--- config.mk ---
export PLATFORM = ihp-sg13g2
export DESIGN_NAME = dpram_port_master
export DESIGN_NICKNAME = d
export VERILOG_FILES = /design/src/rtl/dpram_port_master.sv
export SDC_FILE = /design/constraint.sdc
export NUM_CORES = 1
export LEC_CHECK = 0
export ABC_AREA = 0
export BUFFER_PORTS_ARGS = -buffer_cell sg13g2_buf_2
export CAP_MARGIN = 10
export CORE_ASPECT_RATIO = 1.25
export CORE_MARGIN = 35
export CORE_UTILIZATION = 48
export CTS_CLUSTER_SIZE = 5
export DETAILED_ROUTE_END_ITERATION = 8
export HOLD_SLACK_MARGIN = 0.1
export PLACE_DENSITY = 0.83
export SLEW_MARGIN = 5
export SYNTH_ARGS = -nofsm -noshare
export SYNTH_HDL_FRONTEND = slang
export SYNTH_SLANG_ARGS = --single-unit
--- constraint.sdc ---
create_clock -name clk -period 3.9 [get_ports clk]
set_clock_uncertainty 0.1 [all_clocks]
set_input_delay 0.195 -clock clk [delete_from_list [all_inputs] [get_ports clk]]
set_output_delay 0.195 -clock clk [all_outputs]
set_load 0.02 [all_outputs]
--- src/rtl/dpram_port_master.sv ---
// dpram_port_master
//   Initiator for one port of a dual-port block RAM (ce/we/addr/write/read).
//   A fill command writes seed+k to base+k for k = 0..len. A check command
//   reads the same range back and counts words that differ from seed+k.
//   One RAM access per clock. Addresses wrap modulo 2**ADDR_W.
//
// Ports
//   clk, rst_n              clock (rising edge), asynchronous active-low reset
//   cmd_valid/cmd_ready     command handshake (ready only while idle)
//   cmd_write               1 = fill, 0 = check
//   cmd_base/len/seed       first address, access count - 1, pattern start
//   abort                   cancel the running command (ignored while idle)
//   mem_ce/we/addr/write    RAM port outputs (all registered)
//   mem_read                RAM read data, valid RD_LAT clocks after mem_ce
//   busy                    command running or draining reads
//   done                    one-cycle pulse on normal completion
//   err_count               saturating mismatch count of the last check
//
// Optional feature: define ERR_CAPTURE_EN to add err_addr/err_data, which
// capture the address and read value of the first mismatch of a check.

module dpram_port_master #(
  parameter int ADDR_W = 12,
  parameter int DATA_W = 16,
  parameter int RD_LAT = 1
) (
  input  logic              clk,
  input  logic              rst_n,
  input  logic              cmd_valid,
  output logic              cmd_ready,
  input  logic              cmd_write,
  input  logic [ADDR_W-1:0] cmd_base,
  input  logic [ADDR_W-1:0] cmd_len,
  input  logic [DATA_W-1:0] cmd_seed,
  input  logic              abort,
  output logic              mem_ce,
  output logic              mem_we,
  output logic [ADDR_W-1:0] mem_addr,
  output logic [DATA_W-1:0] mem_write,
  input  logic [DATA_W-1:0] mem_read,
  output logic              busy,
  output logic              done,
  output logic [ADDR_W:0]   err_count
`ifdef ERR_CAPTURE_EN
  ,
  output logic [ADDR_W-1:0] err_addr,
  output logic [DATA_W-1:0] err_data
`endif
);

  typedef enum logic [1:0] {S_IDLE, S_RUN, S_DRAIN, S_DONE} state_t;

  state_t              state_q;
  logic                cmd_ready_q, busy_q, done_q;
  logic                mem_ce_q, mem_we_q;
  logic [ADDR_W-1:0]   mem_addr_q, len_q, cnt_q;
  logic [DATA_W-1:0]   mem_write_q;
  logic                wr_q;
  logic [2:0]          dcnt_q;

  logic                accept, flush, rd_issue, cmp_hit;
  logic [RD_LAT:1]               vld_pipe_q;
  logic [RD_LAT:1][DATA_W-1:0]   exp_pipe_q;
  logic [ADDR_W:0]     err_q;

  assign accept   = (state_q == S_IDLE) && cmd_valid;
  // abort wins over everything except an accept in the same cycle
  assign flush    = abort && (state_q != S_IDLE);
  // mem_write_q carries seed+k on reads too, so it doubles as the expected value
  assign rd_issue = mem_ce_q && !mem_we_q;
  assign cmp_hit  = vld_pipe_q[RD_LAT] && (mem_read != exp_pipe_q[RD_LAT]);

  // Control FSM with registered RAM-port and status outputs
  always_ff @(posedge clk or negedge rst_n) begin
    if (!rst_n) begin
      state_q     <= S_IDLE;
      cmd_ready_q <= 1'b1;
      busy_q      <= 1'b0;
      done_q      <= 1'b0;
      mem_ce_q    <= 1'b0;
      mem_we_q    <= 1'b0;
      mem_addr_q  <= '0;
      mem_write_q <= '0;
      wr_q        <= 1'b0;
      len_q       <= '0;
      cnt_q       <= '0;
      dcnt_q      <= '0;
    end else begin
      done_q <= 1'b0;
      case (state_q)
        S_IDLE: if (cmd_valid) begin
          state_q     <= S_RUN;
          cmd_ready_q <= 1'b0;
          busy_q      <= 1'b1;
          wr_q        <= cmd_write;
          len_q       <= cmd_len;
          cnt_q       <= '0;
          mem_ce_q    <= 1'b1;
          mem_we_q    <= cmd_write;
          mem_addr_q  <= cmd_base;
          mem_write_q <= cmd_seed;
        end
        S_RUN: begin
          if (cnt_q == len_q) begin
            mem_ce_q <= 1'b0;
            mem_we_q <= 1'b0;
            if (wr_q) begin
              state_q <= S_DONE;
              done_q  <= 1'b1;
              busy_q  <= 1'b0;
            end else begin
              state_q <= S_DRAIN;
              dcnt_q  <= '0;
            end
          end else begin
            cnt_q       <= cnt_q + ADDR_W'(1);
            mem_addr_q  <= mem_addr_q + ADDR_W'(1);
            mem_write_q <= mem_write_q + DATA_W'(1);
          end
        end
        // wait for the last read to come back and be compared
        S_DRAIN: begin
          if (dcnt_q == 3'(RD_LAT - 1)) begin
            state_q <= S_DONE;
            done_q  <= 1'b1;
            busy_q  <= 1'b0;
          end else begin
            dcnt_q <= dcnt_q + 3'd1;
          end
        end
        S_DONE: begin
          state_q     <= S_IDLE;
          cmd_ready_q <= 1'b1;
        end
        default: state_q <= S_IDLE;
      endcase
      if (flush) begin
        state_q     <= S_IDLE;
        cmd_ready_q <= 1'b1;
        busy_q      <= 1'b0;
        done_q      <= 1'b0;
        mem_ce_q    <= 1'b0;
        mem_we_q    <= 1'b0;
      end
    end
  end

  // Read-compare pipe: stage i is valid i cycles after the read was issued
  always_ff @(posedge clk or negedge rst_n) begin
    if (!rst_n) begin
      vld_pipe_q <= '0;
      exp_pipe_q <= '0;
    end else if (flush) begin
      vld_pipe_q <= '0;
    end else begin
      vld_pipe_q[1] <= rd_issue;
      exp_pipe_q[1] <= mem_write_q;
      for (int i = 2; i <= RD_LAT; i++) begin
        vld_pipe_q[i] <= vld_pipe_q[i-1];
        exp_pipe_q[i] <= exp_pipe_q[i-1];
      end
    end
  end

  always_ff @(posedge clk or negedge rst_n) begin
    if (!rst_n)
      err_q <= '0;
    else if (accept)
      err_q <= '0;
    else if (cmp_hit && !flush && (err_q != '1))
      err_q <= err_q + (ADDR_W+1)'(1);
  end

`ifdef ERR_CAPTURE_EN
  logic [RD_LAT:1][ADDR_W-1:0] adr_pipe_q;
  logic [ADDR_W-1:0]           err_addr_q;
  logic [DATA_W-1:0]           err_data_q;
  logic                        seen_q;

  always_ff @(posedge clk or negedge rst_n) begin
    if (!rst_n) begin
      adr_pipe_q <= '0;
      err_addr_q <= '0;
      err_data_q <= '0;
      seen_q     <= 1'b0;
    end else begin
      adr_pipe_q[1] <= mem_addr_q;
      for (int i = 2; i <= RD_LAT; i++) adr_pipe_q[i] <= adr_pipe_q[i-1];
      if (accept) begin
        err_addr_q <= '0;
        err_data_q <= '0;
        seen_q     <= 1'b0;
      end else if (cmp_hit && !flush && !seen_q) begin
        err_addr_q <= adr_pipe_q[RD_LAT];
        err_data_q <= mem_read;
        seen_q     <= 1'b1;
      end
    end
  end

  assign err_addr = err_addr_q;
  assign err_data = err_data_q;
`endif

  assign cmd_ready = cmd_ready_q;
  assign busy      = busy_q;
  assign done      = done_q;
  assign mem_ce    = mem_ce_q;
  assign mem_we    = mem_we_q;
  assign mem_addr  = mem_addr_q;
  assign mem_write = mem_write_q;
  assign err_count = err_q;

endmodule
# ---- After elaboration in Yosys (flattened, before gate mapping)
# Index checks and enable logic that the tools add are counted.
dict set report classes {
  add_sub_neg 5
  multipliers 0
  div 0
  magnitude_cmp 0
  eq_ne 15
  shift 0
  n_mux 42
  n_bitwise 0
  n_reduce_logical 24
}
# cell count
set op_table {}
lappend op_table {{12-bit two-way mux} 4}
lappend op_table {{12-bit case mux with 2 select lines} 2}
lappend op_table {{16-bit two-way mux} 2}
lappend op_table {{16-bit case mux with 2 select lines} 1}
lappend op_table {{13-bit two-way mux} 2}
lappend op_table {{12-bit by 1-bit adder with 12-bit output (second input constant)} 2}
lappend op_table {{1-bit two-way mux} 17}
lappend op_table {{16-bit by 1-bit adder with 16-bit output (second input constant)} 1}
lappend op_table {{16-bit inequality test} 1}
lappend op_table {{13-bit by 1-bit adder with 13-bit output (second input constant)} 1}
lappend op_table {{13-bit inequality test (second input constant)} 1}
lappend op_table {{12-bit == test} 1}
lappend op_table {{3-bit inequality test (second input constant)} 4}
lappend op_table {{2-bit inequality test (second input constant)} 5}
lappend op_table {{3-bit two-way mux} 3}
lappend op_table {{3-bit AND reduction} 3}
lappend op_table {{2-bit two-way mux} 4}
lappend op_table {{1-bit case mux with 2 select lines} 4}
lappend op_table {{2-bit case mux with 4 select lines} 1}
lappend op_table {{2-bit nonzero test} 4}
lappend op_table {{1-bit logical AND} 6}
lappend op_table {{3-bit case mux with 2 select lines} 1}
lappend op_table {{3-bit nonzero test} 2}
lappend op_table {{5-bit AND reduction} 1}
lappend op_table {{other kinds (10)} 13}
dict set report word_totals {
  regBits 93
  latch_bits 0
  mem_bits_rw 0
  mem_bits_ro 0
  out_inout_bits 46
  elab_cells 101
  n_memories 0
}

# ---- Depth between registers and ports, before layout
# Gate-level depths: netlist (run 1).
dict set report depth {
  ltp_word 7
  depth_mapped 8
  mapped_depth_nobuf 5
}

# ---- Worst setup path after synthesis (run 1)
# Ideal clock, no wire load.
dict set report synth_timing {
  path_kind {register to register}
  from {reg cnt_q[0]}
  to {reg mem_addr_q[0], in the netlist mem_addr[0]}
  setup_ps 116
  arrival_time_ps 1128
  path_slack_ps 2556
  stages_incl_launch_ff 9
  path_buffers 3
  period_less_slack_ps 1344
  cell_sequence {dfrbpq_1 -> buf_8 -> xnor2_1 -> nand4_1 -> or3_1 -> buf_2 -> buf_4 -> a221oi_1 -> or3_1}
}
dict set report synth_via {
  elab_chain_cells 3
}
# element line_no
set synth_rtl {}
lappend synth_rtl {{start: declaration} 56} ;# logic [ADDR_W-1:0] mem_addr_q, len_q, cnt_q;
lappend synth_rtl {{start signal: assignment} 116} ;# cnt_q <= cnt_q + ADDR_W'(1);
lappend synth_rtl {{12-bit == test} 104} ;# if (cnt_q == len_q) begin
lappend synth_rtl {{2-bit inequality test (no source line)} n/a}
lappend synth_rtl {{3-bit AND reduction (no source line)} n/a}
lappend synth_rtl {{end signal: assignment} 100} ;# mem_addr_q <= cmd_base;
lappend synth_rtl {{end signal: assignment} 117} ;# mem_addr_q <= mem_addr_q + ADDR_W'(1);
lappend synth_rtl {{end: declaration} 56}
# No other way between the ends.
# A chain may end at the register's enable or synchronous reset.

# ---- Worst setup path after layout (run 1)
dict set report layout_timing {
  from {reg cnt_q[4]}
  to {reg mem_write_q[13], in the netlist mem_write[13]}
}
dict set report layout_via {
  elab_chain_cells 3
}
# element line_no
set layout_rtl {}
lappend layout_rtl {{12-bit == test} 104}
lappend layout_rtl {{2-bit inequality test (no source line)} n/a}
lappend layout_rtl {{3-bit AND reduction (no source line)} n/a}
lappend layout_rtl {{end signal: assignment} 101} ;# mem_write_q <= cmd_seed;
lappend layout_rtl {{end signal: assignment} 118} ;# mem_write_q <= mem_write_q + DATA_W'(1);
lappend layout_rtl {{end: declaration} 57} ;# logic [DATA_W-1:0] mem_write_q;
# No other way between the ends.

==> results of run 1 <==
flip-flops by register name (all words and copies together) (netlist names), 2 cells and up:
name	count
exp_pipe_q	16
err_count	13
cnt_q	12
dcnt_q	3
state_q	2
mem_addr	12
len_q	12
mem_write	16
placed cells by master (no fill, tap or decap), types with 7 or more instances in the layout:
cell / netlist / layout
a21oi_1: 25 / 25
a221oi_1: 14 / 14
a22oi_1: 12 / 12
and2_1: 28 / 28
and4_1: 10 / 10
buf_1: 25 / 61
buf_16: 0 / 16
buf_2: 12 / 106
dfrbpq_1: 93 / 93
dlygate4sd3_1: 0 / 41
inv_1: 41 / 44
mux2_1: 50 / 50
nand2_1: 30 / 30
nand3_1: 30 / 30
nand4_1: 27 / 27
nor2_1: 48 / 48
nor2b_1: 7 / 7
nor3_1: 14 / 14
nor4_1: 22 / 22
o21ai_1: 42 / 42
xnor2_1: 14 / 14
xor2_1: 16 / 16
routing by layer:
layer | share of wire [%] | vias up
Metal1 | - | 2584
Metal2 | 52 | 2424
Metal3 | 41 | 266
Metal4 | 6.8 | 2
Metal5 | 0.13 | -
power by group through the flow:
stage	Clock [mW]	Sequential, mW	Combinational (mW)
final	0.910	1.82	0.794
after global routing	0.954	1.84	0.863
after CTS	0.918	1.81	0.791
after detailed placement	0	1.82	0.759
after global placement	0	1.81	0.728
after floorplan	0	1.83	0.472
critical path, stage by stage, from the launching register on:
cell and delay [ns]:
dfrbpq_1 0.22, xnor2_1 0.13, nand4_1 0.31, nor3_2 0.30, buf_1 0.19, buf_1 0.17, buf_1 0.20, nor3_1 0.10
nor4_1 0.19
timing repair:
action,CTS,global route
gates resized for setup,0,0
hold buffers,41,0
hold endpoints to repair,46,0
setup buffers,0,0
cell type report:
| cell class | count | area [sq um] | area share, % |
|---|---|---|---|
| inverters | 41 | 223.2 | 1.818 |
| clock inverters | 3 | 16.33 | 0.1330 |
| multi-input cells | 421 | 4658 | 37.94 |
| flip-flops and latches | 93 | 4556 | 37.11 |
| repair buffers | 208 | 2074 | 16.89 |
| clock buffers | 17 | 749.3 | 6.104 |
cell families after synthesis:
group | Yosys count | synth area share (%)
DFF | 93 | 45.92
muxes | 50 | 9.145
and+or+nand+nor | 244 | 23.39
AOI/OAI and AO/OA | 97 | 10.02
xor gates and xnor gates | 30 | 4.389
buffers and inverters | 87 | 7.133
worst paths after layout:
kind / startpoint / endpoint / depth (start not counted)
max in group asynchronous: rst_n / mem_write[5] / 5
min in group asynchronous: rst_n / cnt_q[4] / 2
hold / removal: cmd_valid / mem_write[14] / 3
hold reg to reg: cmd_ready / cmd_ready / 2
setup reg to reg: cnt_q[4] / mem_write[13] / 8
setup / recovery: cnt_q[4] / mem_write[13] / 8
==> run metrics, run 1 <==
result of the run=finished with violations; violations in the final reports=fanout limit; GP Congestion=0.5459; Post-Place Worst Slack=1.925 ns; power share of the combinational group=22.5%; Initial Utilization=49.95%; Post-Route Hold Slack=0.1374 ns; switching share of power=26.19%; first-iteration detailed-routing DRC count=368; number of standard cells in the layout, taps in and fillers out=783; Cell Pwr Density=286.8 nW/um^2; dominant register cell in the synthesized netlist=dfrbpq_1; top cells by instance count after synthesis=dfrbpq_1, mux2_1, nor2_1; sequential fraction of the synthesis area=45.92%; Antenna Diode Count=0; Overall Global Routing Usage=7.028%; number of endpoints with negative hold slack in the final report=0; residual DRC count=0; Worst R2R Setup Slack=1.82 ns; path type of the worst min-delay path=in2reg; endpoint required time on the critical path=about 4 ns; final net count=between 800 and 900; proportion of power drawn by the clock network=25.8%; die outline width=198.6 um; cell total after placement=roughly 720; sequential share of power=between 50% and 60%; routed length on Metal3=approximately 10 mm; setup slack of the critical path after layout=1.816 ns; static leakage=569.2 nW; largest net degree at the start of global routing=17; Routed Antenna Nets=0; net count after synthesis=roughly 660; per-cell via count in the routed design=around 6.7; Critical Path Sink Type=flip-flop; share of post-route cells with drive strength above 1=16.35%; via count of the routed design=5276; setup repair after global routing missed its margin=false; total chip power=3.521 mW; number of detailed-routing iterations run before antenna repair=5; maximum capacitance violations=0; final cycle utilization of the critical path=53.45%; initial antenna violation count=0; Detail Route Metal4 WL=1.675 mm; flip-flop and latch count after synthesis=93; setup tns final=0 ns; total core area=roughly 20000 sq um; die extent in y=230.7 um; first-pass GRT wire length=36.94 mm; CTS tree=built; headroom to the max-slew limit=83.93%; internal power=2.598 mW; routing usage on Metal2=a little under a fifth; library cell with the largest summed area after synthesis=dfrbpq_1; final wirelength=24.71 mm; area added between synthesis and finish=23.74%; area of the die=45820 sq um; max-fanout violation count=1; Wirelength per Cell=31.56 um; worst setup path class=reg2reg; count of final max-slew check failures=0; Worst Setup Start Kind=flip-flop; number of top-level pins=107; synth unique cells=33; final critical path time including I/O delays and setup=2.084 ns; share of the synthesized area in the top cell type=between 40 and 50%; clock-pin slew of the registers on the worst-case setup and hold paths=0.03 ns; Metal3 demand-to-capacity share in global routing=10.19%; largest fanout on the critical path=8; post-layout util=61.81%; total net switching power=922.2 uW; total congestion overflow=0; library cell with the highest instance count after synthesis=dfrbpq_1; total half-perimeter wirelength after legalization and detailed placement=19.14 mm; number of global-route vias before repair=5152; Yosys warnings=1; worst vdd rail ir drop=5.508 mV; detailed-routing wirelength on Metal2=12.93 mm; standard cell area after detailed placement=10840 sq um; design area=between 10000 and 15000 sq um; cell area after technology mapping=9921 sq um; clock latency on the worst-skew pair=0.30 ns; endpoints failing setup=0; clock root buffer master=buf_8; Metal4 routing resource usage after global routing=0.6158%; Sink Count=93; number of well taps=0; depth of the CTS H-tree=4; GR peak layer=Metal2; CP arrival=~2.1 ns; number of fill cells in the layout=between 900 and 1k; number of input and output port buffers inserted=106; number of standard cells after synthesis=601; actual slew at the worst max-slew pin=0.4030 ns; top cells by area in the synthesized netlist=dfrbpq_1, mux2_1, o21ai_1; maximum clock frequency=between 0.4 and 0.5 GHz; number of buffers created by CTS=17; post-synthesis area per instance=between 15 and 20 sq um; Core Rows=41; Max clock buf depth=2
Power figures use the tool's default switching activity.
==> inputs of run 2 (changes only) <==
==> constraint.sdc (replaced) <==
create_clock -name clk -period 2.1 [get_ports clk]
set_clock_uncertainty 0.1 [all_clocks]
set_input_delay 0.105 -clock clk [delete_from_list [all_inputs] [get_ports clk]]
set_output_delay 0.105 -clock clk [all_outputs]
set_load 0.02 [all_outputs]
==> run metrics, run 2 (synthesis results as in run 1) <==
Wirelength per Cell=31.28 um; post-layout util=62.21%; worst vdd rail ir drop=9.414 mV; Initial Utilization=49.95%; result of the run=finished with violations; first-pass GRT wire length=37.14 mm; final cycle utilization of the critical path=85.06%; most frequent cells in the layout=buf_2, dfrbpq_1, buf_1, mux2_1, nor2_1; maximum clock frequency=approximately 0.56 GHz; number of input and output port buffers inserted=106; number of global-route vias before repair=about 5.2k; number of standard cells in the layout, taps in and fillers out=between 700 and 800; largest fanout on the critical path=7; number of endpoints with negative hold slack in the final report=0; first-iteration detailed-routing DRC count=approximately 430; residual DRC count=0; Routed Antenna Nets=0; commonest non-fill, non-tap cell in the layout=buf_2; die outline width=198.6 um; most frequent cell on the critical path=buf_1; endpoint required time on the critical path=2.16 ns; number of fill cells in the layout=933; number of buffers inserted for hold repair after clock tree synthesis=44; Post-Place Worst Slack=0.4339 ns; CP arrival=1.84 ns; chain of cells forming the critical path=xnor2_1 -> nand4_1 -> nor3_2 -> buf_1 -> buf_1 -> nand2_1 -> a221oi_1; CTS tree=built; Critical Path Sink Type=flip-flop; final net count=849; share of post-route cells with drive strength above 1=16.86%; per-cell via count in the routed design=~6.8; max-fanout violation count=1; violations in the final reports=fanout limit; number of buffers created by CTS=17; cell total after placement=~730; initial antenna violation count=0; longest individual stage delay on the worst path=~0.36 ns; endpoints failing setup=0; number of well taps=0; clock latency on the worst-skew pair=0.30 ns; final wirelength=24.68 mm; Worst Setup Start Kind=flip-flop; count of final max-slew check failures=0; die extent in y=230.7 um; static leakage=573.1 nW; path type of the worst min-delay path=reg2reg; GP Congestion=0.5453; depth of the CTS H-tree=4; Core Rows=41; number of detailed-routing iterations run before antenna repair=5; headroom to the max-slew limit=83.40%; worst setup path class=reg2reg; setup tns final=0 ns; cts repair resizes=0; largest net degree at the start of global routing=17; area of the die=45820 sq um; total congestion overflow=0; area added between synthesis and finish=24.54%; multi-input logic area=4658 sq um; actual slew at the worst max-slew pin=~0.42 ns; Overall Global Routing Usage=7.016%; Top delay family on crit path=simple AND/OR/NAND/NOR gates; clock-pin slew of the registers on the worst-case setup and hold paths=roughly 0.030 ns; Max clock buf depth=2; clock root buffer master=buf_8; Cell Pwr Density=528.2 nW/um^2; Critical Path Slowest Stage Cell=nand4_1; via count of the routed design=5334; number of buffer and inverter stages on the critical path=2; total core area=~20000 sq um; Antenna Diode Count=0; Post CTS Setup Buffer Count=0; final critical path time including I/O delays and setup=1.786 ns; setup repair after global routing missed its margin=false; Sink Count=between 90 and 100; total chip power=6.527 mW; total half-perimeter wirelength after legalization and detailed placement=19.15 mm; number of top-level pins=between 100 and 150; setup slack of the critical path after layout=0.3138 ns; maximum capacitance violations=0; flip-flop and latch area=4556 sq um
==> run 2: cell types whose count changed in the layout (fill, tap and decap cells not counted), sizes merged <==
cell,change
buf,+3
dlygate4sd3,+3
==> run 2: cell type report <==
class                           count  area share (%)
Inverter                           41           1.806
Sequential cell                    93           36.87
Clock buffer                       17           6.065
Multi-Input combinational cell    421           37.69
Clock inverter                      3          0.1322
Timing Repair Buffer              214           17.43
==> run 2: metrics by stage <==
step	instance area, sq um	hold slack (ns)
after floorplan	9921	0.1020
final	12360	0.2053
after global placement	10870	0.1936
after global routing	12360	0.2105
after detailed placement	10870	0.1945
after CTS	12360	0.1926
==> run 2: worst min-delay path: stages (launching register included) <==
cell	delay (ns)
dfrbpq_1	0.18
o21ai_1	0.05
nand2_1	0.05
==> run 2: metal layers <==
metal	global-route usage [%]	vias up	part of all wire (%)	wire [um]
Metal1	-	2587	-	-
Metal2	18.49	2503	54	13260
Metal3	10.00	238	40	9942
Metal4	0.4199	6	5.9	1465
Metal5	0	-	0.057	14
==> run 2: report_power, final <==
part	internal, mW	switching, mW	total (mW)
clock	1.14	0.526	1.67
sequential	3.01	0.367	3.38
combinational	0.676	0.804	1.48
==> run 2: worst paths after layout <==
| kind | from | end | slack, ns | cells after the start |
|---|---|---|---|---|
| max in group asynchronous | rst_n | err_count[0] | 0.89 | 5 |
| setup reg to reg | cnt_q[7] | mem_write[15] | 0.31 | 7 |
| hold reg to reg | cmd_ready | cmd_ready | 0.21 | 2 |
| setup / recovery | cnt_q[7] | mem_write[15] | 0.31 | 7 |
| min in group asynchronous | rst_n | cnt_q[3] | 0.33 | 2 |
| hold / removal | cmd_ready | cmd_ready | 0.21 | 2 |
==> inputs of run 3 (changes only) <==
--- a/config.mk
+++ b/config.mk
@@ -11,6 +11,7 @@
 export CORE_ASPECT_RATIO = 1.25
 export CORE_MARGIN = 35
 export CORE_UTILIZATION = 48
+export CTS_BUF_LIST = sg13g2_buf_8
 export CTS_CLUSTER_SIZE = 5
 export DETAILED_ROUTE_END_ITERATION = 8
 export HOLD_SLACK_MARGIN = 0.1
==> run metrics, run 3 (synthesis results as in run 1) <==
static leakage=579.8 nW; headroom to the max-slew limit=83.93%; CP arrival=1.74 ns; cts repair resizes=0; Sink Count=just over 90; maximum clock frequency=approximately 0.57 GHz; number of detailed-routing iterations run before antenna repair=5; GP Congestion=0.5453; via count of the routed design=5352; worst setup path class=reg2reg; residual DRC count=0; total core area=just under 20000 sq um; result of the run=finished with violations; number of fill cells in the layout=984; Wirelength per Cell=around 31 um; total chip power=just under 6 mW; number of well taps=0; final wirelength=around 25 mm; number of top-level pins=about 110; CTS tree=built; chain of cells forming the critical path=xnor2_1 -> nand4_1 -> nor3_2 -> buf_1 -> buf_1 -> nand2_1 -> a221oi_1; final cycle utilization of the critical path=84.04%; first-iteration detailed-routing DRC count=roughly 480; worst vdd rail ir drop=4.731 mV; maximum capacitance violations=0; number of buffer and inverter stages on the critical path=2; Initial Utilization=roughly half; actual slew at the worst max-slew pin=0.4030 ns; setup tns final=0 ns; die extent in y=~230 um; share of post-route cells with drive strength above 1=16.90%; max-fanout violation count=1; number of input and output port buffers inserted=106; initial antenna violation count=0; total half-perimeter wirelength after legalization and detailed placement=19.15 mm; Critical Path Sink Type=flip-flop; Post-Route Hold Slack=0.1176 ns; Cell Pwr Density=491.7 nW/um^2; Max clock buf depth=2; endpoints failing setup=0; setup repair after global routing missed its margin=false; most frequent cell on the critical path=buf_1; depth of the CTS H-tree=4; Overall Global Routing Usage=6.978%; final critical path time including I/O delays and setup=approximately 1.8 ns; Top delay family on crit path=simple AND/OR/NAND/NOR gates; Routed Antenna Nets=0; Worst Setup Start Kind=flip-flop; largest net degree at the start of global routing=17; number of global-route vias before repair=5119; count of final max-slew check failures=0; number of endpoints with negative hold slack in the final report=0; most frequent cells in the layout=buf_2, dfrbpq_1, buf_1, mux2_1, nor2_1; endpoint required time on the critical path=between 2 and 2.5 ns; clock-pin slew of the registers on the worst-case setup and hold paths=0.03 ns; path type of the worst min-delay path=in2reg; violations in the final reports=fanout limit; Core Rows=just over 40; longest individual stage delay on the worst path=0.31 ns; per-cell via count in the routed design=about 7; largest fanout on the critical path=7; number of buffers created by CTS=17; final net count=between 800 and 900; post-layout util=60.29%; die outline width=198.6 um; total congestion overflow=0; Antenna Diode Count=0; Critical Path Slowest Stage Cell=nand4_1; commonest non-fill, non-tap cell in the layout=buf_2; area added between synthesis and finish=20.70%; clock root buffer master=buf_8; area of the die=roughly 46000 sq um; first-pass GRT wire length=around 37 mm; clock latency on the worst-skew pair=0.23 ns
-- run 3: cell count changes in the layout (fill, tap and decap cells not counted) --
cell           change
buf_16            -16
buf_8             +16
dlygate4sd3_1      -2
-- run 3: where the power goes --
part	internal, mW	switching, mW
clock	0.594	0.439
sequential	3.01	0.370
combinational	0.674	0.803
total	4.28	1.61
-- run 3: per-stage QoR --
| step | instances | cell area, sq um | setup slack, ns |
|---|---|---|---|
| global route | 787 | 11980 | 0.1963 |
| floorplan | 601 | 9921 | 0.7561 |
| global placement | 725 | 10870 | 0.4940 |
| detailed placement | 725 | 10870 | 0.4339 |
| finish | 787 | 11980 | 0.3351 |
| CTS | 787 | 11980 | 0.4190 |
-- run 3: routing by layer --
| layer | vias to the layer above | track usage (%) | wire length, um |
|---|---|---|---|
| Metal2 | 2489 | 18.41 | 13120 |
| Metal1 | 2581 | - | - |
| Metal3 | 276 | 10.02 | 9925 |
| Metal4 | 6 | 0.3079 | 1530 |
| Metal5 | - | 0 | 29 |
-- run 3: final timing paths --
| check | cells past startpoint | startpoint | endpoint | slack, ns |
|---|---|---|---|---|
| max | 7 | cnt_q[1] | mem_write[15] | 0.34 |
| min | 5 | cmd_seed[7] | mem_write[7] | 0.12 |
| max reg2reg | 7 | cnt_q[1] | mem_write[15] | 0.34 |
| min reg2reg | 2 | cmd_ready | cmd_ready | 0.21 |
| max in group asynchronous | 5 | rst_n | err_count[1] | 0.83 |
| min in group asynchronous | 2 | rst_n | cnt_q[3] | 0.39 |
-- run 3: cell type report --
type	count	area [sq um]	area share (%)
multi-input combinational	421	4658	38.89
sequential	93	4556	38.05
timing repair buffer	212	2121	17.71
clock buffer	17	401.0	3.348
inverter	41	223.2	1.864
clock inverter	3	16.33	0.1364
-- run 3: what timing repair did --
| item | 4_1_cts | 5_1_grt |
|---|---|---|
| hold buffers | 42 | 0 |
| endpoints found under the hold margin | 47 | 0 |
| setup buffers | 0 | 0 |
-- run 3: worst reg2reg max path: cells and delay by family (launching register included) --
kind,cells,stage delay [ns]
compound gates,1,0.16
flops,1,0.24
xor+xnor,1,0.12
buf+inv,2,0.41
simple gates,3,0.59
